File: src/rtl/riscv_pkg.sv
// Shared core types: trace capture record, packer FSM states and header layout.
package riscv_pkg;

    localparam int unsigned XLEN        = 32;
    localparam int unsigned SEQ_W       = 8;
    localparam int unsigned RADDR_W     = 5;
    localparam int unsigned TWORD_W     = 32;
    localparam int unsigned HDR_SEQ_LSB = 24;
    localparam int unsigned HDR_RD_LSB  = 8;
    localparam int unsigned HDR_RDV_BIT = 1;
    localparam int unsigned HDR_MW_BIT  = 0;

    typedef struct packed {
        logic [SEQ_W-1:0]   seq;
        logic [XLEN-1:0]    pc;
        logic [XLEN-1:0]    instr;
        logic [RADDR_W-1:0] reg_addr;
        logic [XLEN-1:0]    reg_data;
        logic               mem_wrt;
        logic [XLEN-1:0]    mem_addr;
        logic [XLEN-1:0]    mem_data;
    } trace_rec_t;

    localparam int unsigned TRACE_REC_W = $bits(trace_rec_t);

    typedef enum logic [2:0] {
        TS_IDLE,
        TS_HDR,
        TS_PC,
        TS_INSTR,
        TS_RDATA,
        TS_MADDR,
        TS_MDATA
    } trace_state_e;

    function automatic logic [TWORD_W-1:0] trace_hdr(input trace_rec_t r);
        logic [TWORD_W-1:0] w;
        w                          = '0;
        w[HDR_SEQ_LSB +: SEQ_W]    = r.seq;
        w[HDR_RD_LSB +: RADDR_W]   = r.reg_addr;
        w[HDR_RDV_BIT]             = (r.reg_addr != '0);
        w[HDR_MW_BIT]              = r.mem_wrt;
        return w;
    endfunction

    // Word presented on the stream while the packer sits in state s.
    function automatic logic [TWORD_W-1:0] trace_word(input trace_state_e s, input trace_rec_t r);
        logic [TWORD_W-1:0] w;
        w = '0;
        case (s)
            TS_HDR:   w = trace_hdr(r);
            TS_PC:    w = TWORD_W'(r.pc);
            TS_INSTR: w = TWORD_W'(r.instr);
            TS_RDATA: w = TWORD_W'(r.reg_data);
            TS_MADDR: w = TWORD_W'(r.mem_addr);
            TS_MDATA: w = TWORD_W'(r.mem_data);
            default:  w = '0;
        endcase
        return w;
    endfunction

    function automatic logic trace_is_last(input trace_state_e s, input trace_rec_t r);
        logic l;
        l = 1'b0;
        case (s)
            TS_INSTR: l = (r.reg_addr == '0) && !r.mem_wrt;
            TS_RDATA: l = !r.mem_wrt;
            TS_MDATA: l = 1'b1;
            default:  l = 1'b0;
        endcase
        return l;
    endfunction

endpackage

File: src/rtl/sync_fifo.sv
// Single-clock FIFO, no fall-through; also exposes the head entry as it will be after this edge.
module sync_fifo #(
    parameter int unsigned WIDTH = 8,
    parameter int unsigned DEPTH = 8
) (
    input  logic                     clk_i,
    input  logic                     rstn_i,
    input  logic                     push_i,
    input  logic [WIDTH-1:0]         wdata_i,
    input  logic                     pop_i,
    output logic [WIDTH-1:0]         rdata_o,
    output logic [WIDTH-1:0]         rdata_nxt_o,
    output logic                     full_o,
    output logic                     empty_o,
    output logic [$clog2(DEPTH):0]   count_o
);

    localparam int unsigned AW = $clog2(DEPTH);
    localparam int unsigned CW = AW + 1;

    logic [WIDTH-1:0] mem_q [DEPTH];
    logic [AW-1:0]    wr_ptr_q, wr_ptr_d;
    logic [AW-1:0]    rd_ptr_q, rd_ptr_d;
    logic [CW-1:0]    cnt_q, cnt_d;

    always_ff @(posedge clk_i) begin
        if (push_i) begin
            mem_q[wr_ptr_q] <= wdata_i;
        end
    end

    // Pointers wrap naturally because DEPTH is a power of two.
    always_comb begin
        wr_ptr_d = wr_ptr_q + AW'(push_i);
        rd_ptr_d = rd_ptr_q + AW'(pop_i);
        cnt_d    = cnt_q + CW'(push_i) - CW'(pop_i);
    end

    always_ff @(posedge clk_i or negedge rstn_i) begin
        if (!rstn_i) begin
            wr_ptr_q <= '0;
            rd_ptr_q <= '0;
            cnt_q    <= '0;
        end else begin
            wr_ptr_q <= wr_ptr_d;
            rd_ptr_q <= rd_ptr_d;
            cnt_q    <= cnt_d;
        end
    end

    // If the FIFO drains to nothing on this edge, the incoming word becomes the new head.
    always_comb begin
        rdata_o     = mem_q[rd_ptr_q];
        rdata_nxt_o = mem_q[rd_ptr_d];
        if (push_i && (cnt_q == CW'(pop_i))) begin
            rdata_nxt_o = wdata_i;
        end
    end

    assign full_o  = (cnt_q == CW'(DEPTH));
    assign empty_o = (cnt_q == '0);
    assign count_o = cnt_q;

endmodule

File: src/rtl/trace_packer.sv
// Retirement-trace capture: buffers commit records and serialises each as a 3..6 word packet.
module trace_packer
    import riscv_pkg::*;
#(
    parameter int unsigned DEPTH = 8,
    parameter int unsigned CNT_W = 16
) (
    input  logic                    clk_i,
    input  logic                    rstn_i,
    input  logic                    update_i,
    input  logic [XLEN-1:0]         pc_i,
    input  logic [XLEN-1:0]         instr_i,
    input  logic [4:0]              reg_addr_i,
    input  logic [XLEN-1:0]         reg_data_i,
    input  logic                    mem_wrt_i,
    input  logic [XLEN-1:0]         mem_addr_i,
    input  logic [XLEN-1:0]         mem_data_i,
    output logic                    trace_valid_o,
    output logic [31:0]             trace_data_o,
    output logic                    trace_last_o,
    input  logic                    trace_ready_i,
    output logic [$clog2(DEPTH):0]  level_o,
    output logic                    overflow_o,
    output logic [CNT_W-1:0]        drop_cnt_o
);

    localparam int unsigned LVL_W = $clog2(DEPTH) + 1;

    trace_state_e       state_q, state_d;
    logic [SEQ_W-1:0]   seq_q;
    logic [CNT_W-1:0]   drop_q;
    logic               ovf_q;
    logic               valid_q, valid_d;
    logic [31:0]        data_q, data_d;
    logic               last_q, last_d;

    trace_rec_t         rec_in, head, head_nxt;
    logic [TRACE_REC_W-1:0] fifo_rdata, fifo_rdata_nxt;
    logic               fifo_full, fifo_empty, fifo_push;
    logic [LVL_W-1:0]   fifo_count;
    logic               fire, pkt_done, more_pkts;
    trace_state_e       end_state;

    assign rec_in = '{seq:      seq_q,
                      pc:       pc_i,
                      instr:    instr_i,
                      reg_addr: reg_addr_i,
                      reg_data: reg_data_i,
                      mem_wrt:  mem_wrt_i,
                      mem_addr: mem_addr_i,
                      mem_data: mem_data_i};

    // A full FIFO still takes a record when the head's last word leaves on the same edge.
    assign fire      = valid_q && trace_ready_i;
    assign pkt_done  = fire && last_q;
    assign fifo_push = update_i && (!fifo_full || pkt_done);

    sync_fifo #(
        .WIDTH (TRACE_REC_W),
        .DEPTH (DEPTH)
    ) u_fifo (
        .clk_i       (clk_i),
        .rstn_i      (rstn_i),
        .push_i      (fifo_push),
        .wdata_i     (rec_in),
        .pop_i       (pkt_done),
        .rdata_o     (fifo_rdata),
        .rdata_nxt_o (fifo_rdata_nxt),
        .full_o      (fifo_full),
        .empty_o     (fifo_empty),
        .count_o     (fifo_count)
    );

    assign head      = fifo_rdata;
    assign head_nxt  = fifo_rdata_nxt;
    assign more_pkts = (fifo_count > LVL_W'(1)) || fifo_push;
    assign end_state = more_pkts ? TS_HDR : TS_IDLE;

    // State and registered stream outputs.
    always_ff @(posedge clk_i or negedge rstn_i) begin
        if (!rstn_i) begin
            state_q <= TS_IDLE;
            valid_q <= 1'b0;
            data_q  <= '0;
            last_q  <= 1'b0;
        end else begin
            state_q <= state_d;
            valid_q <= valid_d;
            data_q  <= data_d;
            last_q  <= last_d;
        end
    end

    // Next-state: walk the packet words, skipping the optional ones by record flags.
    always_comb begin
        state_d = state_q;
        case (state_q)
            TS_IDLE:  if (!fifo_empty || fifo_push) state_d = TS_HDR;
            TS_HDR:   if (fire) state_d = TS_PC;
            TS_PC:    if (fire) state_d = TS_INSTR;
            TS_INSTR: if (fire) begin
                if (head.reg_addr != '0) state_d = TS_RDATA;
                else if (head.mem_wrt)   state_d = TS_MADDR;
                else                     state_d = end_state;
            end
            TS_RDATA: if (fire) state_d = head.mem_wrt ? TS_MADDR : end_state;
            TS_MADDR: if (fire) state_d = TS_MDATA;
            TS_MDATA: if (fire) state_d = end_state;
            default:  state_d = TS_IDLE;
        endcase
    end

    // Outputs decoded one cycle ahead from the next state and next head record.
    always_comb begin
        valid_d = (state_d != TS_IDLE);
        data_d  = '0;
        last_d  = 1'b0;
        if (valid_d) begin
            data_d = trace_word(state_d, head_nxt);
            last_d = trace_is_last(state_d, head_nxt);
        end
    end

    // Sequence counts every commit, dropped or not, so gaps reveal losses.
    always_ff @(posedge clk_i or negedge rstn_i) begin
        if (!rstn_i) begin
            seq_q  <= '0;
            drop_q <= '0;
            ovf_q  <= 1'b0;
        end else begin
            if (update_i) begin
                seq_q <= seq_q + SEQ_W'(1);
            end
            if (update_i && !fifo_push) begin
                ovf_q <= 1'b1;
                if (drop_q != {CNT_W{1'b1}}) begin
                    drop_q <= drop_q + CNT_W'(1);
                end
            end
        end
    end

    assign trace_valid_o = valid_q;
    assign trace_data_o  = data_q;
    assign trace_last_o  = last_q;
    assign level_o       = fifo_count;
    assign overflow_o    = ovf_q;
    assign drop_cnt_o    = drop_q;

endmodule

File: config.mk
export PLATFORM = ihp-sg13g2
export DESIGN_NAME = trace_packer
export DESIGN_NICKNAME = d
export VERILOG_FILES = /design/src/rtl/riscv_pkg.sv /design/src/rtl/sync_fifo.sv /design/src/rtl/trace_packer.sv
export SDC_FILE = /design/constraint.sdc
export NUM_CORES = 2
export LEC_CHECK = 0
export ABC_AREA = 1
export BUFFER_PORTS_ARGS = -buffer_cell sg13g2_buf_4
export CAP_MARGIN = 20
export CORE_ASPECT_RATIO = 1.2
export CORE_MARGIN = 20
export CORE_UTILIZATION = 24
export CTS_CLUSTER_SIZE = 4
export DETAILED_ROUTE_END_ITERATION = 6
export PLACE_DENSITY = 0.43
export SLEW_MARGIN = 20
export SYNTH_ARGS = -nofsm -noshare
export SYNTH_HDL_FRONTEND = slang
export SYNTH_SLANG_ARGS = --single-unit
File: constraint.sdc
create_clock -name clk_i -period 2.59 [get_ports clk_i]
set_input_delay 0.3885 -clock clk_i [delete_from_list [all_inputs] [get_ports clk_i]]
set_output_delay 0.3885 -clock clk_i [all_outputs]
set_load 0.005 [all_outputs]
==> results_dict.tcl <==
set metrics [dict create \
    status "completed" \
    fin_worst_hold_slack_ns 0.276 \
    tightest_slew_ns 0.564 \
    slowest_delay_ns 0.27 \
    max_cap_violations 0 \
    die_area_mm2 0.616 \
    numClockSinks 1464 \
    worstPathCellList "nand2_2, buf_2, nor3_2, nand3_1, nand2_2, buf_8, buf_2, buf_1, buf_1, a21oi_1, o21ai_1, nand3_1, nand3_1, o21ai_1, buf_8, a21oi_2, nand2_1, nand2b_1" \
    insertion_delay_ns 0.46 \
    htreeDepth 6 \
    grt_overflow_total 0 \
    post_syn_area_mm2 0.133 \
    core_mm2 0.552 \
    timing.critical_path.from_type "flop" \
    antenna_violations_before_repair 6 \
    worst-setup-path-type "flop to flop" \
    global_route_wire_length_before_repair_mm 528 \
    global_route.usage.total 0.0753 \
    gp_congestion 0.480 \
    power.ir.vdd_worst_mv 44.1 \
    pre_cts_worst_setup_slack_ns -0.602 \
    drv_fanout 0 \
    dr_wl_metal3_mm 173 \
    top_level_ports 225 \
    die-width_um 720 \
    remaining_drc_errors 0 \
    setup_ws_ns 0.172 \
    timing.fmax_mhz 414 \
    num_tap_cells 0 \
    finalCritPeriodShare 0.934 \
    drt_iter0_markers 2784 \
    worst_ep_required_time_ns 2.91 \
    crit_path_top_delay_cell "o21ai_1" \
    synth-warning-count 1 \
    ys_ff_latch 1464 \
    critPathMostFrequentCell "nand3_1" \
    route.final.wire_length_mm 372 \
    route.vias.total 63300 \
    drt-vias-per-instance 5.76 \
    grt_setup_unrepaired "yes" \
    drt-metal2-wl_mm 192 \
    post_synth.cell_area_avg_um2 16.3 \
    cts_inserted_buffers 439 \
    pin_count_of_the_biggest_net_entering_global_routing 9 \
    detailed_place_hpwl_mm 290 \
    dieHeight_um 856 \
    holdCritPathClass "flop to flop" \
    grt_pass1_vias 64700 \
    fin_worst_skew_ns 0.0362 \
    wl_per_cell_um 33.9 \
    cellLeakagePower_nw 24800 \
    crit_path_max_fanout 8 \
    setup.worst_path.end_class "flop" \
    r2r_cells 18 \
    postSynthCellCount 8174 \
    post_synth_num_cell_types 33 \
    post_route_cells_drive_above_1_share 0.123 \
    cts_root_buffer "buf_16" \
    drtPass1Iterations 5 \
    placement_rows 215 \
    metal4_wirelength_mm 6.99 \
    period_minus_slack_ns 2.42 \
    floorplan.initialDensity 0.241 \
    antenna-diode-count 0 \
    setup_viol 0 \
    area_growth_pct 29.6 \
    ctsLongestPathBuffers 4 \
    layout.nets 11100 \
    yosysSeqAreaShare 0.539 \
    slew_violations 0 \
    worst_hold_path.num_cells 1 \
    slew_headroom 0.775 \
    yosys_most_used_dff "dfrbpq_1" \
    cts_tree "done" \
    port_buffers 224 \
    clkTransAtPathRegs_ns 0.02 \
    cp_data_arrival_time_ns 2.74 \
    postRouteAntennaNets 0 \
    final_hold_viol_count 0 \
    pwr_density_cell_mw_per_mm2 695 \
]
[worst max-delay path, delay by kind of cell (launching register included)]
| kind | cells | cell delay [ns] |
|---|---|---|
| buffers and inverters | 6 | 0.84 |
| AND/OR/NAND/NOR | 8 | 0.73 |
| flip-flops | 1 | 0.20 |
| AO/OA/AOI/OAI | 4 | 0.49 |
[area by class of cell]
type,count,area (µm²)
tie,1392,10100
clock buffer,457,20700
fill,36500,380000
sequential,1464,71700
inverter,484,2690
multi-input combinational,5550,49100
timing repair buffer,1632,18100
[state kept, by name, summed over array words and instances, names as in the netlist]
signal / count
u_fifo.mem_q: 1392
trace_data_o: 32
drop_cnt_o: 16
seq_q: 8
u_fifo.count_o: 4
state_q: 3
u_fifo.rd_ptr_q: 3
u_fifo.wr_ptr_q: 3
overflow_o: 1
trace_last_o: 1
trace_valid_o: 1
[cells by family (layout without fill, tap and decap cells)]
kind of cell | count (synthesis) | in the layout | synth area share
flip-flops | 1464 | 1464 | 0.539
other | 1 | 1392 | 0.0000545
buffers and inverters | 1159 | 2573 | 0.0927
multiplexers | 40 | 40 | 0.00545
AO/OA/AOI/OAI | 2712 | 2712 | 0.193
AND/OR/NAND/NOR | 2772 | 2772 | 0.167
XOR/XNOR | 26 | 26 | 0.00284
[path summary, 6_finish.rpt]
| check | from | to | slack, ns |
|---|---|---|---|
| max | trace_valid_o | trace_data_o[14] | 0.17 |
| min | seq_q[1] | seq_q[1] | 0.28 |
| max reg2reg | trace_valid_o | trace_data_o[14] | 0.17 |
| min reg2reg | seq_q[1] | seq_q[1] | 0.28 |
| max in group asynchronous | rstn_i | trace_data_o[9] | 1.57 |
| min in group asynchronous | rstn_i | u_fifo.rd_ptr_q[0] | 0.35 |
[metrics by stage]
stage / util / TNS, ns / cells / total power, mW / area, µm²
after floorplan: - / 0 / 9565 / 69.9 / 143000
after global placement: 0.274 / -2.10 / 10500 / 84.4 / 152000
after detailed placement: 0.275 / -6.61 / 10500 / 84.7 / 152000
after CTS: 0.312 / 0 / 11000 / 120 / 172000
after global routing: 0.312 / -0.0105 / 11000 / 126 / 172000
final: 0.312 / 0 / 11000 / 120 / 172000
[synth_stat cells, types with 10 or more instances]
cell type     n  share of area
buf_2       254          0.017
a21oi_1     545          0.037
nor3_1       32         0.0022
a22oi_1      95         0.0077
buf_4       157          0.017
nand2b_1    429          0.029
buf_8       116          0.021
dfrbpq_1   1464           0.54
nor2_1       90         0.0049
nand2_1    1667          0.091
a21o_1      202          0.019
nand2_2      12        0.00098
a21oi_2      33         0.0036
nor2b_1      33         0.0022
nor2_2       10        0.00082
xnor2_1      20         0.0022
o21ai_1    1837           0.13
mux2_1       40         0.0055
nand3_1     447          0.030
inv_1       470          0.019
buf_16       33          0.011
buf_1       115         0.0063
nor3_2       29         0.0036
[cells in the final DEF (no fill, tap or decap), drive strengths merged, types with 202 or more instances in the layout]
cell,synthesis,layout
o21ai,1837,1837
nand3,447,447
inv,484,484
buf,675,2087
a21oi,578,578
nand2b,429,429
a21o,202,202
tiehi,1,1392
nand2,1679,1679
dfrbpq,1464,1464
[power breakdown]
group,internal (mW),switching (mW)
Combinational,15.4,21.0
Clock,25.5,9.82
Sequential,44.3,3.64
Total,85.3,34.5
[routing by layer]
metal / share of wire / track usage / vias up
Metal5: 0.000054 / 0 / -
Metal4: 0.019 / 0.00134 / 7
Metal3: 0.47 / 0.129 / 840
Metal2: 0.52 / 0.174 / 29600
Metal1: - / - / 32800
[timing repair]
| item | in CTS | in global routing |
|---|---|---|
| pin swaps | 1 | 11 |
| endpoints found under the setup margin | 16 | 30 |
| endpoints found under the hold margin | 1 | 2 |
| resized for setup | 3 | 25 |
| gates cloned | 0 | 0 |
| setup buffers | 0 | 8 |
| hold buffers | 1 | 1 |
(Power assumes the default switching activity.)
